**src/rtl/sdhci_pkg.sv**
```systemverilog
// Shared SDHCI types and constants.
// Response framing and CRC7 polynomial.
package sdhci_pkg;

  typedef enum logic [2:0] {
    IDLE,
    WAIT_START,
    RX_BITS,
    END_BIT,
    FINISH
  } rx_state_e;

  localparam int unsigned RspShortBits = 48;
  localparam int unsigned RspLongBits  = 136;

  // Bits shifted after the start bit,
  // up to and including CRC bit 1.
  localparam int unsigned RxShortBits = RspShortBits - 2;
  localparam int unsigned RxLongBits  = RspLongBits - 2;

  // x^7 + x^3 + 1, x^7 term implicit.
  localparam logic [6:0] Crc7Poly = 7'h09;

endpackage

```
**src/rtl/counter.sv**
```systemverilog
// Generic up-counter with synchronous clear.
// Clear wins over enable.
module counter #(
  parameter int unsigned Width = 8
) (
  input  logic             clk_i,
  input  logic             rst_ni,
  input  logic             clear_i,
  input  logic             en_i,
  output logic [Width-1:0] count_o
);

  // count register
  always_ff @(posedge clk_i or negedge rst_ni) begin
    if (!rst_ni) begin
      count_o <= '0;
    end else if (clear_i) begin
      count_o <= '0;
    end else if (en_i) begin
      count_o <= count_o + Width'(1);
    end
  end

endmodule

```
**src/rtl/crc7_check.sv**
```systemverilog
// Serial CRC7 (x^7+x^3+1), MSB first, init 0.
// Remainder is exposed for comparison.
module crc7_check
  import sdhci_pkg::*;
(
  input  logic       clk_i,
  input  logic       rst_ni,
  input  logic       clk_en_i,
  input  logic       clear_i,
  input  logic       input_en_i,
  input  logic       bit_i,
  output logic [6:0] crc_o
);

  logic fb;
  assign fb = bit_i ^ crc_o[6];

  // LFSR update on enabled SD-clock edges
  always_ff @(posedge clk_i or negedge rst_ni) begin
    if (!rst_ni) begin
      crc_o <= '0;
    end else if (clear_i) begin
      crc_o <= '0;
    end else if (clk_en_i && input_en_i) begin
      crc_o <= {crc_o[5:0], 1'b0}
             ^ (fb ? Crc7Poly : 7'h00);
    end
  end

endmodule

```
**src/rtl/cmd_read.sv**
```systemverilog
// SD CMD-line response receiver.
// Start-bit wait, shift-in, CRC/end/index check.
module cmd_read
  import sdhci_pkg::*;
#(
  parameter int unsigned TimeoutCycles = 64
) (
  input  logic         clk_i,
  input  logic         rst_ni,
  input  logic         clk_en_p_i,
  input  logic         cmd_i,
  input  logic         start_rx_i,
  input  logic         long_rsp_i,
  input  logic         check_crc_i,
  input  logic         check_index_i,
  input  logic [5:0]   cmd_nr_i,
  output logic         busy_o,
  output logic         rsp_valid_o,
  output logic [119:0] rsp_o,
  output logic         timeout_err_o,
  output logic         crc_err_o,
  output logic         end_bit_err_o,
  output logic         index_err_o
);

  localparam int unsigned TW =
    $clog2(TimeoutCycles + 1);

  rx_state_e state, state_n;

  logic         lng, chk_crc, chk_idx;
  logic [5:0]   nr;
  // bits 133..1 of the frame once complete
  logic [132:0] sr;
  logic [7:0]   bcnt;
  logic [TW-1:0] tcnt;
  logic [6:0]   crc;

  logic arm, start_det, tmo_hit;
  logic last_bit, end_edge, in_cov;

  assign arm = (state == IDLE) && start_rx_i;
  assign start_det = (state == WAIT_START)
                  && clk_en_p_i && !cmd_i;
  assign tmo_hit = (state == WAIT_START)
                && clk_en_p_i && cmd_i
                && (tcnt == TW'(TimeoutCycles - 1));
  assign last_bit = (state == RX_BITS) && clk_en_p_i
    && (bcnt == (lng ? 8'(RxLongBits - 1)
                     : 8'(RxShortBits - 1)));
  assign end_edge = (state == END_BIT) && clk_en_p_i;

  // counter n receives frame bit (len-2-n);
  // short covers bits 46..8, long bits 127..8
  assign in_cov = lng ? (bcnt >= 8'd7 && bcnt <= 8'd126)
                      : (bcnt <= 8'd38);

  counter #(.Width(8)) u_bit_cnt (
    .clk_i   (clk_i),
    .rst_ni  (rst_ni),
    .clear_i (arm || start_det),
    .en_i    ((state == RX_BITS) && clk_en_p_i),
    .count_o (bcnt)
  );

  counter #(.Width(TW)) u_tmo_cnt (
    .clk_i   (clk_i),
    .rst_ni  (rst_ni),
    .clear_i (arm),
    .en_i    ((state == WAIT_START)
              && clk_en_p_i && cmd_i),
    .count_o (tcnt)
  );

  crc7_check u_crc (
    .clk_i      (clk_i),
    .rst_ni     (rst_ni),
    .clk_en_i   (clk_en_p_i),
    .clear_i    (arm),
    .input_en_i ((state == RX_BITS) && in_cov),
    .bit_i      (cmd_i),
    .crc_o      (crc)
  );

  // state register
  always_ff @(posedge clk_i or negedge rst_ni) begin
    if (!rst_ni) state <= IDLE;
    else         state <= state_n;
  end

  // next-state logic
  always_comb begin
    state_n = state;
    unique case (state)
      IDLE:       if (arm) state_n = WAIT_START;
      WAIT_START: begin
        if (start_det)    state_n = RX_BITS;
        else if (tmo_hit) state_n = FINISH;
      end
      RX_BITS:    if (last_bit) state_n = END_BIT;
      END_BIT:    if (end_edge) state_n = FINISH;
      FINISH:     state_n = IDLE;
      default:    state_n = IDLE;
    endcase
  end

  // config latch, shift register, result flags
  always_ff @(posedge clk_i or negedge rst_ni) begin
    if (!rst_ni) begin
      lng           <= 1'b0;
      chk_crc       <= 1'b0;
      chk_idx       <= 1'b0;
      nr            <= '0;
      sr            <= '0;
      rsp_o         <= '0;
      timeout_err_o <= 1'b0;
      crc_err_o     <= 1'b0;
      end_bit_err_o <= 1'b0;
      index_err_o   <= 1'b0;
    end else begin
      if (arm) begin
        lng           <= long_rsp_i;
        chk_crc       <= check_crc_i;
        chk_idx       <= check_index_i;
        nr            <= cmd_nr_i;
        timeout_err_o <= 1'b0;
        crc_err_o     <= 1'b0;
        end_bit_err_o <= 1'b0;
        index_err_o   <= 1'b0;
      end
      if ((state == RX_BITS) && clk_en_p_i) begin
        sr <= {sr[131:0], cmd_i};
      end
      if (tmo_hit) begin
        timeout_err_o <= 1'b1;
        rsp_o         <= '0;
      end
      if (end_edge) begin
        end_bit_err_o <= !cmd_i;
        crc_err_o     <= chk_crc && (crc != sr[6:0]);
        if (lng) begin
          index_err_o <= chk_idx
                      && (sr[132:127] != 6'h3f);
          rsp_o       <= sr[126:7];
        end else begin
          index_err_o <= chk_idx && (sr[44:39] != nr);
          rsp_o       <= {88'h0, sr[38:7]};
        end
      end
    end
  end

  assign busy_o = (state == WAIT_START)
               || (state == RX_BITS)
               || (state == END_BIT);
  assign rsp_valid_o = (state == FINISH);

endmodule

```
**config.mk**
```make
export PLATFORM = ihp-sg13g2
export DESIGN_NAME = cmd_read
export DESIGN_NICKNAME = d
export VERILOG_FILES = /design/src/rtl/sdhci_pkg.sv /design/src/rtl/counter.sv /design/src/rtl/crc7_check.sv /design/src/rtl/cmd_read.sv
export SDC_FILE = /design/constraint.sdc
export NUM_CORES = 1
export LEC_CHECK = 0
export BUFFER_PORTS_ARGS = -buffer_cell sg13g2_buf_4
export CORE_ASPECT_RATIO = 0.75
export CORE_MARGIN = 22
export CORE_UTILIZATION = 28
export CTS_CLUSTER_DIAMETER = 50
export DETAILED_ROUTE_END_ITERATION = 16
export GPL_ROUTABILITY_DRIVEN = 0
export PLACE_DENSITY = 0.55
export SYNTH_ARGS = -nofsm -noshare
export SYNTH_HDL_FRONTEND = slang
export SYNTH_SLANG_ARGS = --single-unit
```
**constraint.sdc**
```tcl
create_clock -name clk_i -period 1.3 [get_ports clk_i]
set_clock_uncertainty 0.05 [all_clocks]
set_input_delay 0.065 -clock clk_i [delete_from_list [all_inputs] [get_ports clk_i]]
set_output_delay 0.065 -clock clk_i [all_outputs]
set_load 0.05 [all_outputs]
```
# Yosys cells after proc, flatten, opt, wreduce, memory -nomap -nowiden
# Index checks and enable logic that the tools add are counted.
[word_totals]
ff_bits = 291
latch_bits = 0
ramBits = 0
rom_bits = 0
inputBits = 14
output_inout_bits = 126
elab_cells = 84
memories = 0
[classes]
addsub = 2
multipliers = 0
div = 0
order_cmp = 3
eq_ne = 13
shift = 0
n_mux = 24
bitwise_logic = 2
n_reduce_logical = 26
[ops]
columns = ["operator", "n"]
rows = [
  ["120-bit two-way mux", 3],
  ["7-bit two-way mux", 4],
  ["8-bit two-way mux", 3],
  ["3-bit two-way mux", 5],
  ["1-bit logical AND", 14],
  ["3-bit case mux with 4 select lines", 1],
  ["2-bit nonzero test", 6],
  ["8-bit by 1-bit adder with 8-bit output (second input constant)", 1],
  ["8-bit equality test", 1],
  ["8-bit by 3-bit >= comparator with 1-bit output (second input constant)", 1],
  ["8-bit by 6-bit <= comparator with 1-bit output (second input constant)", 1],
  ["8-bit by 7-bit <= comparator with 1-bit output (second input constant)", 1],
  ["7-bit by 1-bit adder with 7-bit output (second input constant)", 1],
  ["7-bit by 6-bit equality test with 1-bit output (second input constant)", 1],
  ["1-bit two-way mux", 7],
  ["7-bit != test", 1],
  ["7-bit bitwise XOR", 1],
  ["3-bit by 2-bit equality test with 1-bit output (second input constant)", 2],
  ["2-bit != test (second input constant)", 3],
  ["6-bit != test", 1],
  ["6-bit != test (second input constant)", 1],
  ["4-bit two-way mux", 1],
  ["4-bit AND reduction", 1],
  ["3-bit by 1-bit equality test with 1-bit output (second input constant)", 1],
  ["6 further kinds", 8],
]

# Logic depth before layout (Yosys ltp)
# Gate-level depths: netlist (run 1).
[logic_depth]
depth_word = 7
mapped_depth = 9

# Modules after synthesis
# From an unflattened synthesis (run 1), not the netlist that was laid out.
[unflattened]
cells_unflattened = 1037
hier_area_um2 = 21803.6
[by_module_without_submodules]
columns = ["module", "instances", "cells_each", "area_per_inst_um2"]
rows = [
  ["cmd_read", 1, 936, 19945.7],
  ["counter (u_bit_cnt)", 1, 36, 676.8],
  ["crc7_check", 1, 34, 595.1],
  ["counter (u_tmo_cnt)", 1, 31, 586.1],
]

# Least setup slack after synthesis (run 1)
# OpenSTA, ideal clock, no wires.
[synth_timing]
path_kind = "register -> register"
start = "register state[0]"
end = "register sr[10]"
arrival_ns = 0.998
slack_ns = 0.130
stages_incl_launch_ff = 9
path_buffers = 5
path_cell_list = "dfrbpq_1 > buf_4 > or2_1 > buf_2 > nor2_1 > buf_1 > buf_2 > buf_2 > mux2_1"
[synth_between]
elab_chain_cells = 2
[synth_rtl]
columns = ["item", "line", "source"]
rows = [
  ["start: declaration", "cmd_read.sv:29", "rx_state_e state, state_n;"],
  ["start signal: assignment", "cmd_read.sv:88", "else state <= state_n;"],
  ["3-bit by 2-bit equality test with 1-bit output", "cmd_read.sv:131", "if ((state == RX_BITS) && clk_en_p_i) begin"],
  ["1-bit logical AND", "cmd_read.sv:131", ""],
  ["end signal: assignment", "cmd_read.sv:132", "sr <= {sr[131:0], cmd_i};"],
  ["end: declaration", "cmd_read.sv:34", "logic [132:0] sr;"],
]
# Every way passes these cells.
# A chain may end at the register's enable or synchronous reset.

# Worst setup path after layout (run 1)
[layout_timing]
start = "input port clk_en_p_i"
end = "register sr[71]"
[layout_between]
elab_chain_cells = 1
[layout_rtl]
columns = ["item", "line", "source"]
rows = [
  ["start: declaration", "cmd_read.sv:10", "input logic clk_en_p_i,"],
  ["1-bit logical AND", "cmd_read.sv:131", ""],
]
# Every way passes these cells.

==> metrics.md, run 1 <==
| Metric | Value |
|---|---|
| Status | finished, final reports clean |
| Port bufs | 139 |
| Crit start category | input pin |
| Gr ovfl total | 0 |
| Metal3 wire length | between 15 and 20 mm |
| Ports | 140 |
| Die area | 0.102 mm^2 |
| Vias per cell | between 5 and 6 |
| First-pass GRT wire length | ~62 mm |
| Post-route ant nets | 0 |
| Routed via count | between 8000 and 9000 |
| Die Y | 283 um |
| Setup tns final | 0 ns |
| Syn Nets | 1084 |
| Final period utilization | between 90% and 100% |
| Area growth, synth to finish | 30.5% |
| Comb power frac | 21.7% |
| Max clock buf depth | 3 |
| Worst-Margin Slew | 0.244 ns |
| Power per cell area | 1230 mW/mm^2 |
| Slew margin rel. | 90.3% |
| Yosys cell types | 29 |
| Most instantiated library cell after synthesis | dfrbpq_1 |
| Iteration-0 DRC Markers | between 200 and 300 |
| Hold Worst Slack | 0.0601 ns |
| NetSw | 8.57 mW |
| CTS Buf Count | 51 |
| Initial antenna violation count | 0 |
| Dpl hpwl | ~31 mm |
| Arrival time worst endpoint | 1.31 ns |
| Ant. Diodes | 0 |
| Fmax | 0.815 GHz |
| Top cell type by total area after synthesis | dfrbpq_1 |
| Post-Syn Area per Cell | 19.9 um^2 |
| Total routed wirelength | 39.9 mm |
| Crit-path max FO | 8 |
| Yosys warns | 1 |
| Fin nets | around 1400 |
| Post-Synthesis Cells | 1070 |
| Metal2 wire length | 21.0 mm |
| Core area | roughly 0.074 mm^2 |
| Crit Path Class | in2reg |
| DR WL Metal4 | around 76 um |
| GR Util All Layers | 5.13% |
| Clk sink count | a little under 300 |
| Register area share after synthesis | 67.0% |
| Share of the synthesized area in the top cell type | around 67% |
| Leak | 3140 nW |
| Final hold violation count | 0 |
| # fillers | 4557 |
| Layout cell share with drive strength beyond 1 | 21.3% |
| Die Wd | 362 um |
| Register Area | 0.0143 mm^2 |
| Setup violations, final | 0 |
| Max-fanout violation count | 0 |
| Top cells by area, synth | dfrbpq_1, o21ai_1, nand2_1 |
| Routed len/inst | 28.4 um |
| Initial core utilization | about 29% |
| TritonCTS clock tree | built |
| Clk Latency, worst-skew pair | 0.27 ns |
| Final worst slack | 0.0725 ns |
| Clock transition at the registers of the reported paths | 0.02 ns |
| Internal power | 25.7 mW |
| Vias in the first global route | 8798 |
| Final min period | 1.23 ns |
| TritonRoute pass-1 iters | 4 |
| Reg power frac | 49.9% |
| H-tree levels | 3 |
| Dpl cells | 1315 |
| Post-route DRC violation count | 0 |
| Worst VDD drop | 0.0215 V |
| Clk pwr share | around 28% |
| Multi-input gate area | 0.00568 mm^2 |
| Final Core Density | 37.3% |
| Largest net degree at the start of global routing | 9 |
| Required @ worst endpoint | 1.39 ns |
| Fin cells | around 1400 |
| Hold Path Class | in2reg |
| Mapped Area | 0.0213 mm^2 |
| MaxCap Viol Count | 0 |
| Top cells by count, synth | dfrbpq_1, nand2_1, o21ai_1, inv_1, mux2_1 |
| Predominant post-synthesis flop cell | dfrbpq_1 |
| Site Rows | 62 |
| Well Taps | 0 |
| CTS root buf | buf_16 |
| Sw Ratio | approximately a quarter |
| Synth Register Bits | 291 |
| Pre-CTS setup slack | -0.128 ns |
| Critical Path End Type | flop |
| Max-slew violations | 0 |
[critical path: stages]
cell	delay, ns
dlygate4sd3_1	0.36
buf_4	0.12
nand2_2	0.10
nor2_1	0.13
buf_8	0.14
buf_2	0.13
buf_1	0.15
nand2_1	0.08
o21ai_1	0.05
[timing repair]
item / CTS / global route
endpoints found under the setup margin: 99 / 90
pin swaps: 1 / 5
gates resized for setup: 4 / 13
setup buffers: 0 / 4
hold buffers: 11 / 0
endpoints found under the hold margin: 15 / 0
[per-stage QoR]
stage	total power, mW	cell area (um^2)
finish	34.3	27800
floorplan	21.4	21300
global route	35.6	27800
global placement	24.7	24700
CTS	34.6	27700
detailed placement	24.7	24700
[routing by layer]
layer   share of wire [%]  vias up  track usage (%)
Metal1                  -     4394                -
Metal2                 53     3634             11.9
Metal3                 47       19             8.90
Metal4               0.19        0                0
Metal5                  0        -                0
[power groups by stage]
stage | Clock, mW | Sequential, mW | Combinational, mW
after CTS | 9.86 | 17.2 | 7.55
after global routing | 10.2 | 17.4 | 8.07
final | 9.73 | 17.1 | 7.42
after global placement | 0 | 17.2 | 7.44
after floorplan | 0 | 18.9 | 2.44
after detailed placement | 0 | 17.2 | 7.50
[final cells by class]
class / instances / area share (%)
Sequential cell: 291 / 51.4
Multi-Input combinational cell: 580 / 20.5
Timing Repair Buffer: 329 / 15.4
Clock buffer: 61 / 9.81
Inverter: 130 / 2.55
Clock inverter: 17 / 0.412
[path summary, 6_finish.rpt]
kind                            slack [ns]  cells after the start            startpoint                                to
worst max-delay path                  0.07                      9            clk_en_p_i                sr[71]$_DFFE_PN0P_
worst min-delay path                  0.06                      4            start_rx_i              state[0]$_DFFE_PN0P_
worst max register to register        0.09                      7  state[0]$_DFFE_PN0P_                sr[71]$_DFFE_PN0P_
worst min register to register        0.23                      2    sr[53]$_DFFE_PN0P_                sr[54]$_DFFE_PN0P_
max in group asynchronous             0.32                      5                rst_ni  u_tmo_cnt.count_o[2]$_DFFE_PN0P_
min in group asynchronous             0.37                      2                rst_ni            rsp_o[111]$_DFFE_PN0P_
[cells by family (layout without fill, tap and decap cells)]
family,Yosys count,count (layout),share of synthesized area [%]
compound gates,228,228,10.0
mux,53,53,4.52
simple gates,269,269,9.94
xor+xnor,30,30,2.05
buf+inv,199,537,6.43
flops,291,291,67.0
[flip-flops by register name, indices dropped and copies added, names as in the netlist]
register and cells:
crc_err_o 1, u_bit_cnt.count_o 8, sr 133, u_tmo_cnt.count_o 7, chk_idx 1, index_err_o 1, rsp_o 120, end_bit_err_o 1
timeout_err_o 1, state 3, nr 6, chk_crc 1, lng 1, u_crc.crc_o 7
[cells in the final DEF, fill, tap and decap left out, drive strengths merged]
cell type / count
xor2: 10
nor2: 24
a21o: 2
nor4: 4
nand2: 191
or3: 1
nor3: 8
a22oi: 32
o21ai: 189
and4: 3
nand3: 16
nand4: 8
and3: 2
buf: 379
a21oi: 5
dlygate4sd3: 11
nor2b: 3
or2: 4
mux2: 53
inv: 147
xnor2: 20
nand2b: 4
and2: 1
dfrbpq: 291
No activity file was read; power rests on OpenSTA's default activity.
==> run 2: changes to the inputs <==
--- a/config.mk
+++ b/config.mk
@@ -6,6 +6,7 @@
 export NUM_CORES = 1
 export LEC_CHECK = 0
 export BUFFER_PORTS_ARGS = -buffer_cell sg13g2_buf_4
+export CAP_MARGIN = 20
 export CORE_ASPECT_RATIO = 0.75
 export CORE_MARGIN = 22
 export CORE_UTILIZATION = 28
@@ -15,4 +16,5 @@
 export PLACE_DENSITY = 0.55
 export SYNTH_ARGS = -nofsm -noshare
 export SYNTH_HDL_FRONTEND = slang
+export SYNTH_HIERARCHICAL = 1
 export SYNTH_SLANG_ARGS = --single-unit
==> run 2 against run 1 <==
  * Synthesized cell count shrank 3.1%
  * Area after synthesis increased by 2.5%
  * Clock power is 7% higher
  * Via count decreased by 1.5%
  * Sequential power shrank 2%
  * First-iteration DRC count fell by 21%
  * Utilization shrank 0.44 points
  * Non-clock buffer count rose by 8
  * Power up 3.2%
  * Worst hold slack lost 0.0025 ns
  * Critical path type is now reg2reg
  * Global-route usage down 0.30 points
==> metrics.md, run 2 <==
| Metric | Value |
|---|---|
| Most common cell after layout, fill and taps aside | dfrbpq_1 |
| TritonCTS clock tree | built |
| Gr ovfl total | 0 |
| Most frequent cells in the layout | dfrbpq_1, o21ai_1, buf_4 |
| Mapped Area | 0.0218 mm^2 |
| Simple-gate portion of the synthesized area | between 9 and 10% |
| Hold Worst Slack | 0.0576 ns |
| Routed via count | 7923 |
| Layout cell share with drive strength beyond 1 | 22.3% |
| Routed len/inst | 27.8 um |
| Crit start category | flop |
| Xor/xnor share of the synthesized area | 1.46% |
| Ant. Diodes | 0 |
| MaxCap Viol Count | 0 |
| Post-route DRC violation count | 0 |
| Reg power frac | 47.1% |
| First-pass GRT wire length | a little under 60 mm |
| CTS root buf | buf_16 |
| Max reg flops | 133 |
| Top cells by count, synth | dfrbpq_1, o21ai_1, nand2_1, inv_1, mux2_1 |
| GR Util All Layers | 4.83% |
| Post-Synthesis Cells | 1037 |
| Metal2 wire length | 21.6 mm |
| Leak | 3270 nW |
| Die Y | 286 um |
| Well Taps | 0 |
| Clk pwr share | 29.3% |
| Dpl hpwl | 29.1 mm |
| Crit Path Class | reg2reg |
| Site Rows | 63 |
| Syn Nets | between 1000 and 1500 |
| Clk sink count | ~290 |
| TritonRoute pass-1 iters | 4 |
| Largest regs | sr x133, rsp_o x120, u_bit_cnt/count_o x8 |
| Fin nets | 1386 |
| CTS Buf Count | 54 |
| Ports | 140 |
| Critical Path End Type | flop |
| Mux contribution to synthesized area | 9.15% |
| Area growth, synth to finish | 29.5% |
| Core area | 0.0767 mm^2 |
| Setup violations, final | 0 |
| Reg with most FFs | sr |
| Clk Latency, worst-skew pair | 0.28 ns |
| DR WL Metal4 | 157 um |
| RSZ-0062 raised after global routing | no |
| Port bufs | 139 |
| Final period utilization | 94.3% |
| Initial core utilization | ~28% |
| Post-Syn Area per Cell | 21.0 um^2 |
| Predominant post-synthesis flop cell | dfrbpq_1 |
| Final Cell Area | about 0.028 mm^2 |
| Clock transition at the registers of the reported paths | 0.02 ns |
| Yosys cell types | 29 |
| Share of the synthesized area in the top cell type | 65.4% |
| H-tree levels | 3 |
| Worst VDD drop | 0.0141 V |
| Power per cell area | 1250 mW/mm^2 |
| Internal power | 26.3 mW |
| Metal3 wire length | about 17 mm |
| Largest family of logic cells by synthesized area | simple AND/OR/NAND/NOR gates |
| Placed Area | roughly 0.025 mm^2 |
| Yosys warns | 6 |
| Iteration-0 DRC Markers | 224 |
| Slew margin rel. | 90.4% |
| Register area share after synthesis | 65.4% |
| Compound-Gate Fraction of Synth Area | 7.76% |
| Most instantiated library cell after synthesis | dfrbpq_1 |
| Largest net degree at the start of global routing | 9 |
| Die Wd | 366 um |
| Initial antenna violation count | 0 |
| Max-slew violations | 0 |
| Final hold violation count | 0 |
| Status | finished, final reports clean |
| Post-route ant nets | 0 |
| Crit-path max FO | 8 |
| Worst-Margin Slew | 0.240 ns |
| Fmax | 0.816 GHz |
| Max-fanout violation count | 0 |
| Max clock buf depth | 3 |
| NetSw | 9.04 mW |
| Arrival time worst endpoint | 1.32 ns |
| Die area | 0.105 mm^2 |
| Sw Ratio | approximately 26% |
| Top cells by area, synth | dfrbpq_1, mux2_1, o21ai_1 |
| Comb power frac | a little under a quarter |
| Setup tns final | 0 ns |
| Worst R2R Setup Slack | ~0.074 ns |
| Total routed wirelength | 38.7 mm |
| Vias in the first global route | 8689 |
| Synth Register Bits | 291 |
| Hold Path Class | in2reg |
| Required @ worst endpoint | 1.40 ns |
| Final min period | 1.23 ns |
| Top cell type by total area after synthesis | dfrbpq_1 |
| Vias per cell | 5.68 |
==> run 2: cell types whose count changed in the layout (fill, tap and decap cells not counted), sizes merged, moves of 6 or more <==
cell | previous run | this run
a21oi | 5 | 15
nand2 | 191 | 142
inv | 147 | 141
buf | 379 | 391
or3 | 1 | 8
mux2 | 53 | 110
o21ai | 189 | 167
nor2 | 24 | 15
nand3 | 16 | 46
a22oi | 32 | 0
xnor2 | 20 | 12
==> run 2: critical path, cell delays in order, from the launching register on <==
cell and delay (ns):
dfrbpq_2 0.20, nand3_1 0.05, a21o_1 0.11, nand2_1 0.05
a221oi_1 0.24, and2_2 0.22, nand2_1 0.10, a21oi_1 0.08
==> run 2: final cells by class <==
| class | instances | area (um^2) |
|---|---|---|
| Fill cell | 4638 | 48500 |
| Sequential cell | 291 | 14300 |
| Multi-Input combinational cell | 559 | 6030 |
| Timing Repair Buffer | 337 | 4220 |
| Clock buffer | 66 | 2930 |
| Inverter | 129 | 704 |
| Clock inverter | 12 | 94.3 |
==> run 2: path summary, 6_finish.rpt <==
check / start / end / depth (start not counted)
min in group asynchronous: rst_ni / sr[108]$_DFFE_PN0P_ / 2
hold reg to reg: sr[25]$_DFFE_PN0P_ / sr[26]$_DFFE_PN0P_ / 2
hold / removal: clk_en_p_i / state[1]$_DFFE_PN0P_ / 4
setup reg to reg: u_bit_cnt/count_o[6]$_DFFE_PN0P_ / u_crc/crc_o[6]$_DFFE_PN0P_ / 7
max in group asynchronous: rst_ni / sr[24]$_DFFE_PN0P_ / 5
setup / recovery: u_bit_cnt/count_o[6]$_DFFE_PN0P_ / u_crc/crc_o[6]$_DFFE_PN0P_ / 7
==> run 2: power groups by stage <==
| stage | Sequential, mW | Combinational (mW) | Clock, mW |
|---|---|---|---|
| after floorplan | 19.2 | 2.63 | 0 |
| after global placement | 16.8 | 8.33 | 0 |
| after detailed placement | 16.8 | 8.35 | 0 |
| after CTS | 16.7 | 8.45 | 10.5 |
| after global routing | 16.9 | 8.98 | 10.8 |
| final | 16.7 | 8.34 | 10.4 |
==> run 2: routing by layer <==
layer | vias up | global-route usage (%) | share of wire (%)
Metal3 | 32 | 7.89 | 44
Metal1 | 4373 | - | -
Metal2 | 3518 | 11.8 | 56
Metal4 | 0 | 0 | 0.41
Metal5 | - | 0 | 0
==> run 2: what timing repair did <==
item                                   4_1_cts  5_1_grt
gates resized for setup                      2       32
endpoints found under the hold margin       11        1
pin swaps                                    3        7
setup buffers                                4        1
hold buffers                                11        1
setup endpoints to repair                   88      189
==> run 2: through the flow <==
step / worst slack, ns / total power, mW / utilization, % / std cells
after floorplan: 0.00200 / 21.8 / - / 1037
after global placement: -0.205 / 25.1 / 32.3 / 1298
after detailed placement: -0.221 / 25.1 / 32.3 / 1299
after CTS: 0.00701 / 35.6 / 36.6 / 1392
after global routing: 0.00383 / 36.7 / 36.8 / 1394
final: 0.0739 / 35.4 / 36.8 / 1394
==> run 2: kinds of logic after synthesis <==
logic type | after synthesis
compound gates | 185
xor+xnor | 22
mux | 110
buf+inv | 187
flops | 291
simple gates | 242
==> run 3: changes to the inputs <==
--- a/config.mk
+++ b/config.mk
@@ -9,11 +9,11 @@
 export CAP_MARGIN = 20
 export CORE_ASPECT_RATIO = 0.75
 export CORE_MARGIN = 22
-export CORE_UTILIZATION = 28
+export CORE_UTILIZATION = 50
 export CTS_CLUSTER_DIAMETER = 50
 export DETAILED_ROUTE_END_ITERATION = 16
 export GPL_ROUTABILITY_DRIVEN = 0
-export PLACE_DENSITY = 0.55
+export PLACE_DENSITY = 0.82
 export SYNTH_ARGS = -nofsm -noshare
 export SYNTH_HDL_FRONTEND = slang
 export SYNTH_HIERARCHICAL = 1
==> run 3 against run 2 <==
  * Clock power decreased by 23%
  * Largest power group unchanged
  * Via count increased by 3.7%
  * Routed wire length increased by 0.75%
  * Combinational power increased by 0.7%
  * Critical path depth decreased by 1
  * Largest cell class unchanged
  * Highest routed layer unchanged
  * First-iteration DRC count increased by 72%
  * Global-route usage increased by 2.9 points
==> metrics.md, run 3 (synthesized netlist as in run 2, its figures left out) <==
| Metric | Value |
|---|---|
| Crit Path Class | reg2reg |
| Iteration-0 DRC Markers | 386 |
| Final hold violation count | 0 |
| Routed via count | 8213 |
| Status | finished, final reports clean |
| Power per cell area | 1220 mW/mm^2 |
| Most common cell after layout, fill and taps aside | dfrbpq_1 |
| TritonRoute pass-1 iters | 4 |
| Gr ovfl total | 0 |
| Worst VDD drop | 0.0288 V |
| Fmax | 0.782 GHz |
| Die Wd | 285 um |
| Leak | 1220 nW |
| Post-route ant nets | 0 |
| MaxCap Viol Count | 0 |
| Die Y | 225 um |
| First-pass GRT wire length | 59.5 mm |
| Total power | 33.2 mW |
| Die area | ~0.064 mm^2 |
| Clk sink count | 291 |
| Register-to-Register Path Depth | 6 |
| Final min period | 1.28 ns |
| Largest net degree at the start of global routing | 9 |
| Initial core utilization | 50.9% |
| Ant. Diodes | 0 |
| Max reg flops | 133 |
| Max-fanout violation count | 0 |
| Most frequent cells in the layout | dfrbpq_1, o21ai_1, buf_4 |
| Required @ worst endpoint | 1.43 ns |
| # fillers | 1908 |
| Setup violations, final | 0 |
| Largest regs | sr x133, rsp_o x120, u_bit_cnt/count_o x8 |
| Worst setup path start | state[2]$_DFFE_PN0P_ |
| Reg with most FFs | sr |
| Fin nets | 1374 |
| Site Rows | 47 |
| Ports | 140 |
| Final worst slack | 0.0213 ns |
| Core area | about 0.043 mm^2 |
| Worst-Margin Slew | between 0.2 and 0.25 ns |
| Reg2Reg Launch Point | state[2]$_DFFE_PN0P_ |
| Vias in the first global route | 8587 |
| Area growth, synth to finish | 25.1% |
| Port bufs | 139 |
| Post-route DRC violation count | 0 |
| Worst R2R Setup Slack | 0.02 ns |
| Well Taps | 0 |
| TritonCTS clock tree | built |
| Layout cell share with drive strength beyond 1 | between 20% and 30% |
| Dpl hpwl | approximately 28 mm |
| CTS root buf | buf_8 |
| Clock transition at the registers of the reported paths | ~0.030 ns |
| Crit start category | flop |
| RSZ-0062 raised after global routing | yes |
| Clk Latency, worst-skew pair | slightly above 0.3 ns |
| Pre-CTS setup slack | -0.0801 ns |
| H-tree levels | 3 |
| Hold Path Class | in2async |
| Crit-path max FO | 8 |
| GR Util All Layers | approximately 7.7% |
| CTS Buf Count | 49 |
| Initial antenna violation count | 0 |
| Arrival time worst endpoint | approximately 1.4 ns |
| Worst setup path endpoint | rsp_o[99]$_DFFE_PN0P_ |
| Total routed wirelength | 39.0 mm |
| Slew margin rel. | 90.6% |
| Final period utilization | 98.4% |
| Fin cells | between 1000 and 1500 |
| Dpl cells | about 1300 |
| Vias per cell | 6.00 |
| Critical Path End Type | flop |
| Max clock buf depth | 3 |
| Max-slew violations | 0 |
| RR Endpoint | rsp_o[99]$_DFFE_PN0P_ |
| Routed len/inst | 28.5 um |
==> run 3: changes by cell type in the layout (fill, tap and decap cells not counted), moves of 2 or more <==
cell    change
buf_1       -3
buf_16     -23
buf_4       +2
buf_8       +5
inv_2       -4
inv_4       -2
==> run 3: routing by layer <==
layer	up-vias	global-route usage, %	wire, um
Metal1	4315	-	-
Metal5	-	0	0
Metal3	109	12.7	17500
Metal4	0	0.134	779
Metal2	3789	18.7	20700
==> run 3: worst max-delay path, cell delays in order (launching register included) <==
cell      delay, ns
dfrbpq_2       0.21
nand3b_1       0.17
or4_1          0.25
nand2_2        0.14
buf_8          0.13
buf_4          0.12
o21ai_1        0.08
==> run 3: final cells by class <==
class	count	area, um^2	share of cell area, %
clock buffers	53	2160	7.94
clock inverters	6	43.5	0.160
inverters	129	704	2.58
multi-input cells	559	6040	22.2
flip-flops and latches	291	14300	52.3
repair buffers	330	4050	14.8
==> run 3: timing repair <==
| item | 4_1_cts | 5_1_grt |
|---|---|---|
| hold buffers | 11 | 0 |
| hold endpoints to repair | 13 | 0 |
| pin swaps | 2 | 10 |
| endpoints found under the setup margin | 77 | 224 |
| resized for setup | 13 | 57 |
| setup buffers | 1 | 8 |
==> run 3: stage by stage <==
step / hold slack (ns) / TNS, ns / util [%] / area (um^2)
floorplan: 0.0972 / 0 / - / 21800
global placement: 0.209 / -0.00143 / 57.3 / 24500
detailed placement: 0.213 / -2.24 / 57.3 / 24500
CTS: 0.0112 / -0.000807 / 63.0 / 27000
global route: 0.0317 / -0.516 / 63.7 / 27300
finish: 0.0415 / 0 / 63.7 / 27300
==> run 3: how the worst min path moves through the flow <==
stage	to	slack, ns
2_1_floorplan	end_bit_err_o$_DFFE_PN0P_	0.1
3_3_place_gp	end_bit_err_o$_DFFE_PN0P_	0.21
3_5_place_dp	lng$_DFFE_PN0P_	0.21
4_1_cts	u_crc/crc_o[5]$_DFFE_PN0P_	0.01
5_1_grt	sr[0]$_DFFE_PN0P_	0.03
6_report	sr[0]$_DFFE_PN0P_	0.04
==> run 3: report_power, final <==
group,switching (mW),total [mW],internal [mW]
logic,5.07,8.40,3.33
clock network,2.67,7.99,5.32
registers,1.08,16.8,15.7
